<file path="src/rtl/hazard_ctrl_if.sv">
// Handshake bundle between the pipeline datapath and the hazard controller.
// The datapath side is the master; the controller uses the slave modport.
interface hazard_ctrl_if #(
  parameter int CNT_W = 16
);
  logic             id_valid;
  logic [15:0]      id_instr;
  logic             ex_redirect;
  logic             mem_busy;
  logic             stall_if;
  logic             stall_id;
  logic             bubble_ex;
  logic             flush_id;
  logic [1:0]       fwd_a_sel;
  logic [1:0]       fwd_b_sel;
  logic [CNT_W-1:0] stall_cycles;
  logic [CNT_W-1:0] flush_count;

  modport master (
    output id_valid, id_instr, ex_redirect, mem_busy,
    input  stall_if, stall_id, bubble_ex, flush_id,
    input  fwd_a_sel, fwd_b_sel, stall_cycles, flush_count
  );

  modport slave (
    input  id_valid, id_instr, ex_redirect, mem_busy,
    output stall_if, stall_id, bubble_ex, flush_id,
    output fwd_a_sel, fwd_b_sel, stall_cycles, flush_count
  );
endinterface

</file>
<file path="src/rtl/hazard_ctrl.sv">
// Hazard controller for the 5-stage 16-bit pipeline: decodes ID, tracks in-flight
// destinations in EX/MEM/WB shadow slots and drives stall, bubble, flush and forwarding.
module hazard_ctrl #(
  parameter int CNT_W   = 16,
  parameter bit R0_ZERO = 1'b1
) (
  input  logic           clk,
  input  logic           reset,
  hazard_ctrl_if.slave   hz
);

  typedef struct packed {
    logic       valid;
    logic [2:0] dst;
    logic       is_load;
  } slot_t;

  slot_t            ex_slot, mem_slot, wb_slot, id_slot;
  logic             rd_a, rd_b, wr, is_load, is_jump;
  logic [2:0]       src_a, src_b, dst;
  logic             load_use, redirect;
  logic [1:0]       fwd_a_next, fwd_b_next;
  logic [1:0]       fwd_a_q, fwd_b_q;
  logic [CNT_W-1:0] stall_cnt, flush_cnt;

  // Decode the ID instruction into its register reads/write; r0 is filtered here
  always_comb begin
    rd_a    = 1'b0;
    rd_b    = 1'b0;
    wr      = 1'b0;
    is_load = 1'b0;
    is_jump = 1'b0;
    src_a   = hz.id_instr[11:9];
    src_b   = hz.id_instr[8:6];
    dst     = hz.id_instr[8:6];
    if (hz.id_valid) begin
      case (hz.id_instr[15:12])
        4'h0: begin
          rd_a  = 1'b1;
          rd_b  = 1'b1;
          wr    = 1'b1;
          src_a = hz.id_instr[8:6];
          src_b = hz.id_instr[5:3];
          dst   = hz.id_instr[11:9];
        end
        4'h1: is_jump = 1'b1;
        4'h2, 4'h3, 4'h4, 4'h5, 4'h6, 4'h7: begin
          rd_a = 1'b1;
          wr   = 1'b1;
        end
        4'h8: begin
          rd_a    = 1'b1;
          wr      = 1'b1;
          is_load = 1'b1;
        end
        4'h9, 4'hA, 4'hB: begin
          rd_a = 1'b1;
          rd_b = 1'b1;
        end
        default: ;
      endcase
    end
    if (R0_ZERO) begin
      if (dst == 3'd0)   wr   = 1'b0;
      if (src_a == 3'd0) rd_a = 1'b0;
      if (src_b == 3'd0) rd_b = 1'b0;
    end
  end

  always_comb begin
    id_slot.valid   = wr;
    id_slot.dst     = dst;
    id_slot.is_load = is_load;
    redirect = hz.ex_redirect && !hz.mem_busy;
    load_use = !hz.mem_busy && ex_slot.valid && ex_slot.is_load &&
               ((rd_a && ex_slot.dst == src_a) || (rd_b && ex_slot.dst == src_b));
  end

  // Nearer stage wins: EX producer forwards from MEM next cycle, MEM producer from WB
  always_comb begin
    fwd_a_next = 2'b00;
    fwd_b_next = 2'b00;
    if (rd_a && ex_slot.valid && ex_slot.dst == src_a)        fwd_a_next = 2'b01;
    else if (rd_a && mem_slot.valid && mem_slot.dst == src_a) fwd_a_next = 2'b10;
    if (rd_b && ex_slot.valid && ex_slot.dst == src_b)        fwd_b_next = 2'b01;
    else if (rd_b && mem_slot.valid && mem_slot.dst == src_b) fwd_b_next = 2'b10;
  end

  // Priority: mem_busy > redirect > load-use > jump
  always_comb begin
    hz.stall_if  = 1'b0;
    hz.stall_id  = 1'b0;
    hz.bubble_ex = 1'b0;
    hz.flush_id  = 1'b0;
    if (hz.mem_busy) begin
    end else if (redirect) begin
      hz.flush_id  = 1'b1;
      hz.bubble_ex = 1'b1;
    end else if (load_use) begin
      hz.stall_if  = 1'b1;
      hz.stall_id  = 1'b1;
      hz.bubble_ex = 1'b1;
    end else if (is_jump) begin
      hz.flush_id = 1'b1;
    end
  end

  always_ff @(posedge clk or posedge reset) begin
    if (reset) begin
      ex_slot   <= '0;
      mem_slot  <= '0;
      wb_slot   <= '0;
      fwd_a_q   <= 2'b00;
      fwd_b_q   <= 2'b00;
      stall_cnt <= '0;
      flush_cnt <= '0;
    end else if (!hz.mem_busy) begin
      wb_slot  <= mem_slot;
      mem_slot <= ex_slot;
      if (hz.bubble_ex) begin
        ex_slot <= '0;
        fwd_a_q <= 2'b00;
        fwd_b_q <= 2'b00;
      end else begin
        ex_slot <= id_slot;
        fwd_a_q <= fwd_a_next;
        fwd_b_q <= fwd_b_next;
      end
      if (hz.stall_if && !(&stall_cnt)) stall_cnt <= stall_cnt + 1'b1;
      if (hz.flush_id && !(&flush_cnt)) flush_cnt <= flush_cnt + 1'b1;
    end
  end

  assign hz.fwd_a_sel    = fwd_a_q;
  assign hz.fwd_b_sel    = fwd_b_q;
  assign hz.stall_cycles = stall_cnt;
  assign hz.flush_count  = flush_cnt;

endmodule
</file>
<file path="src/flat_wrapper.sv">
// flat-port wrapper written by rule: the top's interface ports become plain ports
module hazard_ctrl_flat 
#(
  parameter int CNT_W   = 16,
  parameter bit R0_ZERO = 1'b1
)
  (clk, reset, hz_id_valid, hz_id_instr, hz_ex_redirect, hz_mem_busy, hz_stall_if, hz_stall_id, hz_bubble_ex, hz_flush_id, hz_fwd_a_sel, hz_fwd_b_sel, hz_stall_cycles, hz_flush_count);
  hazard_ctrl_if #(.CNT_W(CNT_W)) hz_i ();
  input  logic clk;
  input  logic reset;
  input wire logic [$bits(hz_i.id_valid)-1:0] hz_id_valid;
  input wire logic [$bits(hz_i.id_instr)-1:0] hz_id_instr;
  input wire logic [$bits(hz_i.ex_redirect)-1:0] hz_ex_redirect;
  input wire logic [$bits(hz_i.mem_busy)-1:0] hz_mem_busy;
  output wire logic [$bits(hz_i.stall_if)-1:0] hz_stall_if;
  output wire logic [$bits(hz_i.stall_id)-1:0] hz_stall_id;
  output wire logic [$bits(hz_i.bubble_ex)-1:0] hz_bubble_ex;
  output wire logic [$bits(hz_i.flush_id)-1:0] hz_flush_id;
  output wire logic [$bits(hz_i.fwd_a_sel)-1:0] hz_fwd_a_sel;
  output wire logic [$bits(hz_i.fwd_b_sel)-1:0] hz_fwd_b_sel;
  output wire logic [$bits(hz_i.stall_cycles)-1:0] hz_stall_cycles;
  output wire logic [$bits(hz_i.flush_count)-1:0] hz_flush_count;
  assign hz_i.id_valid = hz_id_valid;
  assign hz_i.id_instr = hz_id_instr;
  assign hz_i.ex_redirect = hz_ex_redirect;
  assign hz_i.mem_busy = hz_mem_busy;
  assign hz_stall_if = hz_i.stall_if;
  assign hz_stall_id = hz_i.stall_id;
  assign hz_bubble_ex = hz_i.bubble_ex;
  assign hz_flush_id = hz_i.flush_id;
  assign hz_fwd_a_sel = hz_i.fwd_a_sel;
  assign hz_fwd_b_sel = hz_i.fwd_b_sel;
  assign hz_stall_cycles = hz_i.stall_cycles;
  assign hz_flush_count = hz_i.flush_count;
  hazard_ctrl #(.CNT_W(CNT_W), .R0_ZERO(R0_ZERO)) u_core (.clk(clk), .reset(reset), .hz(hz_i));
endmodule
</file>
<file path="config.mk">
export PLATFORM = ihp-sg13g2
export DESIGN_NAME = hazard_ctrl_flat
export DESIGN_NICKNAME = d
export VERILOG_FILES = /design/src/rtl/hazard_ctrl_if.sv /design/src/rtl/hazard_ctrl.sv /design/src/flat_wrapper.sv
export SDC_FILE = /design/constraint.sdc
export NUM_CORES = 1
export LEC_CHECK = 0
export ABC_AREA = 1
export BUFFER_PORTS_ARGS = -buffer_cell sg13g2_buf_2
export CORE_ASPECT_RATIO = 1.5
export CORE_MARGIN = 25
export CORE_UTILIZATION = 50
export CTS_BUF_LIST = sg13g2_buf_4 sg13g2_buf_8
export DETAILED_ROUTE_END_ITERATION = 10
export HOLD_SLACK_MARGIN = 0.12
export MAX_ROUTING_LAYER = Metal4
export PLACE_DENSITY = 0.74
export SKIP_CTS_REPAIR_TIMING = 1
export SYNTH_ARGS = -nofsm -noshare
export SYNTH_HDL_FRONTEND = slang
export SYNTH_SLANG_ARGS = --single-unit
export TNS_END_PERCENT = 5
</file>
<file path="constraint.sdc">
create_clock -name clk -period 4.4 [get_ports clk]
set_input_delay 0.44 -clock clk [delete_from_list [all_inputs] [get_ports clk]]
set_output_delay 0.44 -clock clk [all_outputs]
set_load 0.01 [all_outputs]
</file>
==> results.py, run 1 <==
metrics = {
    "final_layout": {
        "drive_gt1_share_pct": 20.5,
        "antenna_cells": 0,
        "nNetsFinal": 449,
        "final_common_cell": "nand2_1",
        "utilization_pct": 59.6,
        "area_growth_pct": 13.7,
        "fillers": 540,
        "final_cell_mix": "103 x nand2_1, 57 x buf_2, 47 x nand3_1",
        "final_area_sq_um": 5630,
    },
    "global_route": {
        "grt_pass1_wl_um": 14800,
        "antenna_found_initial": 0,
        "grt_pass1_vias": 2405,
        "grt_remaining_overflow": 0,
        "track_usage_pct": 8.10,
        "grt_max_degree": 9,
    },
    "power": {
        "sw_frac_of_total_pct": 18.1,
        "power_switching_w": 0.000155,
        "ir_worst_vdd_mv": 1.49,
        "sequentialPowerShare_pct": 69.7,
        "internal-power_w": 0.000705,
        "pwr_density_cell_nw_per_um2": 153,
        "p_comb_share_pct": 11.2,
        "p_clk_share_pct": 19.2,
        "p_leak_nw": 259,
    },
    "critical_path": {
        "slowest_stage": "nor3_2",
        "crit_path_max_incr_delay_ns": 0.20,
        "critPathRequiredTime_ns": 3.96,
        "critPathKind": "input pin to primary output",
        "path_max_fanout": 8,
        "worst_path_most_repeated_cell": "nand2_1",
        "worstSetupStartpointType": "input pin",
        "critPathArrivalTime_ns": 1.96,
        "crit_chain": "buf_2, inv_1, nand2_2, nor2_2, nand2_2, buf_1, nand2_1, nand2_1, xnor2_1, nand2_1, nor2_1, nor2_1, nor3_2, buf_2",
        "end_kind": "primary output",
    },
    "sta": {
        "relSlewSlack_pct": 87.4,
        "drv_fanout": 0,
        "rsz0062_at_grt": "false",
        "min_period_ns": 2.40,
        "hold_violations": 0,
        "finalMaxSlewViolations": 0,
        "fin_crit_sh_pct": 54.5,
        "fmaxAchievable_mhz": 417,
        "setup_violations": 0,
        "clock_skew_ns": 0.00354,
        "tns_ns": 0,
        "tightest_slew_ns": 0.315,
    },
    "clocking": {
        "cts_buffer_depth": 2,
        "clkSinkCount": 45,
        "clkTransAtPathRegs_ns": 0.04,
        "root_buffer": "buf_4",
        "insertion_delay_ns": 0.23,
        "cts_tree": "built",
        "cts_buffers": 9,
        "cts_max_level": 3,
    },
    "logic_synthesis": {
        "synth_seq_cells": 45,
        "synth_area_per_cell_sq_um": 14.0,
        "syn_area_sq_um": 4960,
        "synth_cells": 353,
        "ys_types": 27,
        "ys_warn_count": 1,
        "yosysSeqAreaShare_pct": 44.5,
        "syn_nets": 374,
    },
    "hold_path": {
        "worst_hold_path_type": "register to register",
    },
    "drt": {
        "drc": 0,
        "avgRoutedWirePerCell_um": 21.8,
        "ant_nets": 0,
        "vias": 2367,
        "drtPass1Iterations": 4,
        "wl_um": 9340,
        "drt_iter0_drc": 110,
        "vias_per_cell": 5.52,
    },
    "floorplan": {
        "fp.dieH_um": 172,
        "die_w_um": 131,
        "start_util_pct": 52.4,
        "core_area_sq_um": 9450,
        "n_tap_cell": 0,
        "dieArea_sq_um": 22600,
        "rows": 31,
        "ios": 61,
    },
    "placement": {
        "dp_hpwl_um": 7460,
        "gp_congestion": 0.637,
        "io_buffers": 57,
        "placed_area_sq_um": 5490,
    },
    "job": {
        "maxCapViolCount": 0,
    },
    "status": {
        "status": "finished clean",
    },
}
==> final timing paths <==
kind | from | slack (ns) | endpoint | cells past startpoint
min reg2reg | u_core.hz.fwd_a_sel[1] | 0.30 | u_core.hz.fwd_a_sel[1] | 2
min in group asynchronous | reset | 0.46 | u_core.hz.flush_count[2] | 2
max in group asynchronous | reset | 3.41 | u_core.hz.stall_cycles[15] | 4
min | u_core.hz.fwd_a_sel[1] | 0.30 | u_core.hz.fwd_a_sel[1] | 2
max reg2reg | u_core.hz.stall_cycles[0] | 2.05 | u_core.hz.stall_cycles[10] | 11
max | hz_id_instr[12] | 2.00 | hz_stall_id | 14
==> area by class of cell <==
| cell class | count | area [sq um] | share of cell area, % |
|---|---|---|---|
| clock buffers | 9 | 131 | 2.32 |
| clock inverters | 3 | 16.3 | 0.290 |
| inverters | 32 | 176 | 3.12 |
| multi-input cells | 265 | 2460 | 43.6 |
| flip-flops and latches | 45 | 2200 | 39.1 |
| repair buffers | 75 | 648 | 11.5 |
==> cells by family after synthesis <==
logic type / count (synthesis) / share of synthesized area (%)
simple gates: 208 / 35.6
flops: 45 / 44.5
buf+inv: 43 / 5.90
xor+xnor: 30 / 8.79
compound gates: 26 / 4.83
mux: 1 / 0.366
==> cell usage after synthesis, drive strengths merged <==
master | n | area [sq um]
nand2 | 113 | 856
nand3 | 47 | 426
dfrbpq | 45 | 2200
inv | 32 | 176
o21ai | 19 | 172
nor2 | 17 | 134
xnor2 | 16 | 232
xor2 | 14 | 203
buf | 11 | 116
nor2b | 11 | 114
nor3 | 8 | 102
a21oi | 6 | 54.4
nand4 | 5 | 54.4
and2 | 2 | 18.1
nand3b | 2 | 25.4
nor4 | 2 | 21.8
a21o | 1 | 12.7
mux2 | 1 | 18.1
or3 | 1 | 12.7
==> per-stage QoR <==
step | hold WS [ns] | cells | worst slack (ns) | power, W
2_1_floorplan | 0.268 | 353 | 2.21 | 0.000666
3_3_place_gp | 0.279 | 417 | 2.00 | 0.000701
3_5_place_dp | 0.285 | 417 | 1.98 | 0.000704
4_1_cts | 0.300 | 429 | 1.98 | 0.000870
5_1_grt | 0.312 | 429 | 1.78 | 0.000896
6_report | 0.297 | 429 | 2.00 | 0.000861
==> layer usage <==
layer / routed length [um] / GRT usage, %
Metal5: 0 / -
Metal3: 3860 / 8.62
Metal4: 104 / 0
Metal2: 5380 / 15.5
==> power by group through the flow <==
stage / Clock (W) / Combinational (W) / Sequential, W
2_1_floorplan: 0 / 0.0000596 / 0.000607
3_3_place_gp: 0 / 0.0000954 / 0.000605
3_5_place_dp: 0 / 0.0000975 / 0.000607
4_1_cts: 0.000172 / 0.0000976 / 0.000600
5_1_grt: 0.000187 / 0.000107 / 0.000602
6_report: 0.000165 / 0.0000961 / 0.000600
==> critical path, delay by kind of cell <==
kind / cells / cell delay, ns
buffers and inverters: 4 / 0.41
XOR/XNOR: 1 / 0.10
AND/OR/NAND/NOR: 9 / 0.99
==> state kept, by name (all words and copies together), names as in the netlist <==
name and cells:
u_core.hz.flush_count 16, u_core.hz.stall_cycles 16, u_core.ex_slot 5, u_core.mem_slot 4, u_core.hz.fwd_a_sel 2, u_core.hz.fwd_b_sel 2
Note: power is estimated with default switching activity, not from simulation.
==> inputs of run 2 (changes only) <==
PLACE_DENSITY = 0.77   (was 0.74)
clock period = 2 ns   (was 4.4 ns; I/O delays follow)
==> results.py, run 2 (synthesized netlist as in run 1, its figures left out) <==
metrics = {
    "status": {
        "status": "finished clean",
    },
    "final_layout": {
        "final_cell_mix": "103 x nand2_1, 59 x buf_2, 47 x nand3_1",
        "fillers": 539,
        "nNetsFinal": 462,
        "area_growth_pct": 16.1,
        "drive_gt1_share_pct": 20.8,
        "final_cells": 442,
        "utilization_pct": 60.9,
        "antenna_cells": 0,
        "final_common_cell": "nand2_1",
    },
    "hold_path": {
        "hold_start": "hz_mem_busy",
        "hold_path_end": "u_core.mem_slot[2]",
        "worst_hold_path_type": "input pin to register",
        "holdPathStages": 2,
    },
    "clocking": {
        "clkSinkCount": 45,
        "cts_max_level": 3,
        "cts_buffers": 9,
        "cts_tree": "built",
        "cts_buffer_depth": 2,
        "clkTransAtPathRegs_ns": 0.04,
        "insertion_delay_ns": 0.23,
        "root_buffer": "buf_4",
    },
    "critical_path": {
        "critPathKind": "input pin to primary output",
        "critPathArrivalTime_ns": 1.68,
        "worstSetupStartpointType": "input pin",
        "end_kind": "primary output",
        "reg2reg_to": "u_core.hz.flush_count[7]",
        "r2r_setup_slack_ns": 0.20,
        "r2r_cells": 15,
        "path_max_fanout": 8,
        "critPathRequiredTime_ns": 1.80,
        "reg2reg_from": "u_core.hz.flush_count[0]",
    },
    "sta": {
        "setup_violations": 0,
        "tns_ns": 0,
        "fmaxAchievable_mhz": 532,
        "relSlewSlack_pct": 90.3,
        "hold_violations": 0,
        "tightest_slew_ns": 0.243,
        "hold_ws_ns": 0.168,
        "clock_skew_ns": 0.00579,
        "finalMaxSlewViolations": 0,
        "drv_fanout": 0,
        "rsz0062_at_grt": "true",
        "timing.final.ws_setup_ns": 0.121,
        "fin_crit_sh_pct": 93.9,
        "min_period_ns": 1.88,
    },
    "drt": {
        "metal3_length_um": 3800,
        "vias": 2431,
        "drc": 0,
        "drtPass1Iterations": 4,
        "ant_nets": 0,
        "drt_iter0_drc": 84,
        "wl_metal4_um": 81,
        "metal2_length_um": 5620,
        "vias_per_cell": 5.50,
        "avgRoutedWirePerCell_um": 21.5,
        "wl_um": 9510,
    },
    "placement": {
        "gp_congestion": 0.640,
        "pre_cts_ws_ns": 0.106,
        "dp_cells": 428,
        "io_buffers": 57,
        "dp_hpwl_um": 7790,
    },
    "power": {
        "p_leak_nw": 253,
        "ir_worst_vdd_mv": 4.14,
        "pwr_density_cell_nw_per_um2": 329,
    },
    "global_route": {
        "grt_pass1_vias": 2385,
        "grt_pass1_wl_um": 15000,
        "antenna_found_initial": 0,
        "grt_max_degree": 9,
        "track_usage_pct": 8.17,
        "grt_remaining_overflow": 0,
    },
    "floorplan": {
        "start_util_pct": 52.4,
        "n_tap_cell": 0,
        "fp.dieH_um": 172,
        "dieArea_sq_um": 22600,
        "die_w_um": 131,
        "core_area_sq_um": 9450,
        "ios": 61,
        "rows": 31,
    },
    "job": {
        "maxCapViolCount": 0,
    },
}
==> run 2: cell types whose count changed in the layout (fill, tap and decap cells not counted), sizes merged <==
cell | before | now
buf | 84 | 97
==> run 2: how the worst max path moves through the flow <==
stage	startpoint	endpoint	slack [ns]	depth (start not counted)
5_1_grt	hz_id_instr[12]	hz_stall_if	-0.03	14
2_1_floorplan	hz_id_instr[12]	hz_stall_if	0.29	14
3_3_place_gp	hz_id_instr[12]	hz_stall_if	0.13	14
4_1_cts	hz_id_instr[12]	hz_stall_if	0.1	14
3_5_place_dp	hz_id_instr[12]	hz_stall_if	0.11	14
6_report	hz_id_instr[12]	hz_stall_if	0.12	14
==> run 2: report_power, final <==
part	internal (W)	switching (W)	total, W
Combinational	0.000105	0.000108	0.000213
Sequential	0.00128	0.0000413	0.00132
Clock	0.000170	0.000191	0.000361
Total	0.00155	0.000341	0.00189
==> run 2: final cells by class <==
cell class	instances	area [sq um]	area share [%]
multi-input combinational	265	2460	42.7
sequential	45	2200	38.3
timing repair buffer	88	769	13.4
inverter	32	176	3.06
clock buffer	9	131	2.27
clock inverter	3	16.3	0.284
==> run 2: critical path, cell delays in order <==
cell,delay [ns]
buf_2,0.06
inv_1,0.06
nand2_2,0.06
nor2_2,0.15
nand2_2,0.14
nand2_1,0.08
nand2_1,0.12
xnor2_1,0.10
nand2_1,0.07
nor2_1,0.15
nor2_1,0.08
nor3_2,0.15
buf_4,0.17
buf_2,0.09
==> run 2: per-stage QoR <==
| stage | total power (W) | instance area [sq um] |
|---|---|---|
| 6_report | 0.00189 | 5760 |
| 5_1_grt | 0.00197 | 5760 |
| 4_1_cts | 0.00191 | 5740 |
| 3_5_place_dp | 0.00155 | 5590 |
| 3_3_place_gp | 0.00154 | 5590 |
| 2_1_floorplan | 0.00147 | 4960 |
==> run 2: routing by layer <==
metal	share of wire (%)	up-vias	track usage, %
Metal2	59	1063	15.9
Metal5	0	-	-
Metal3	40	22	8.48
Metal1	-	1346	-
Metal4	0.85	0	0
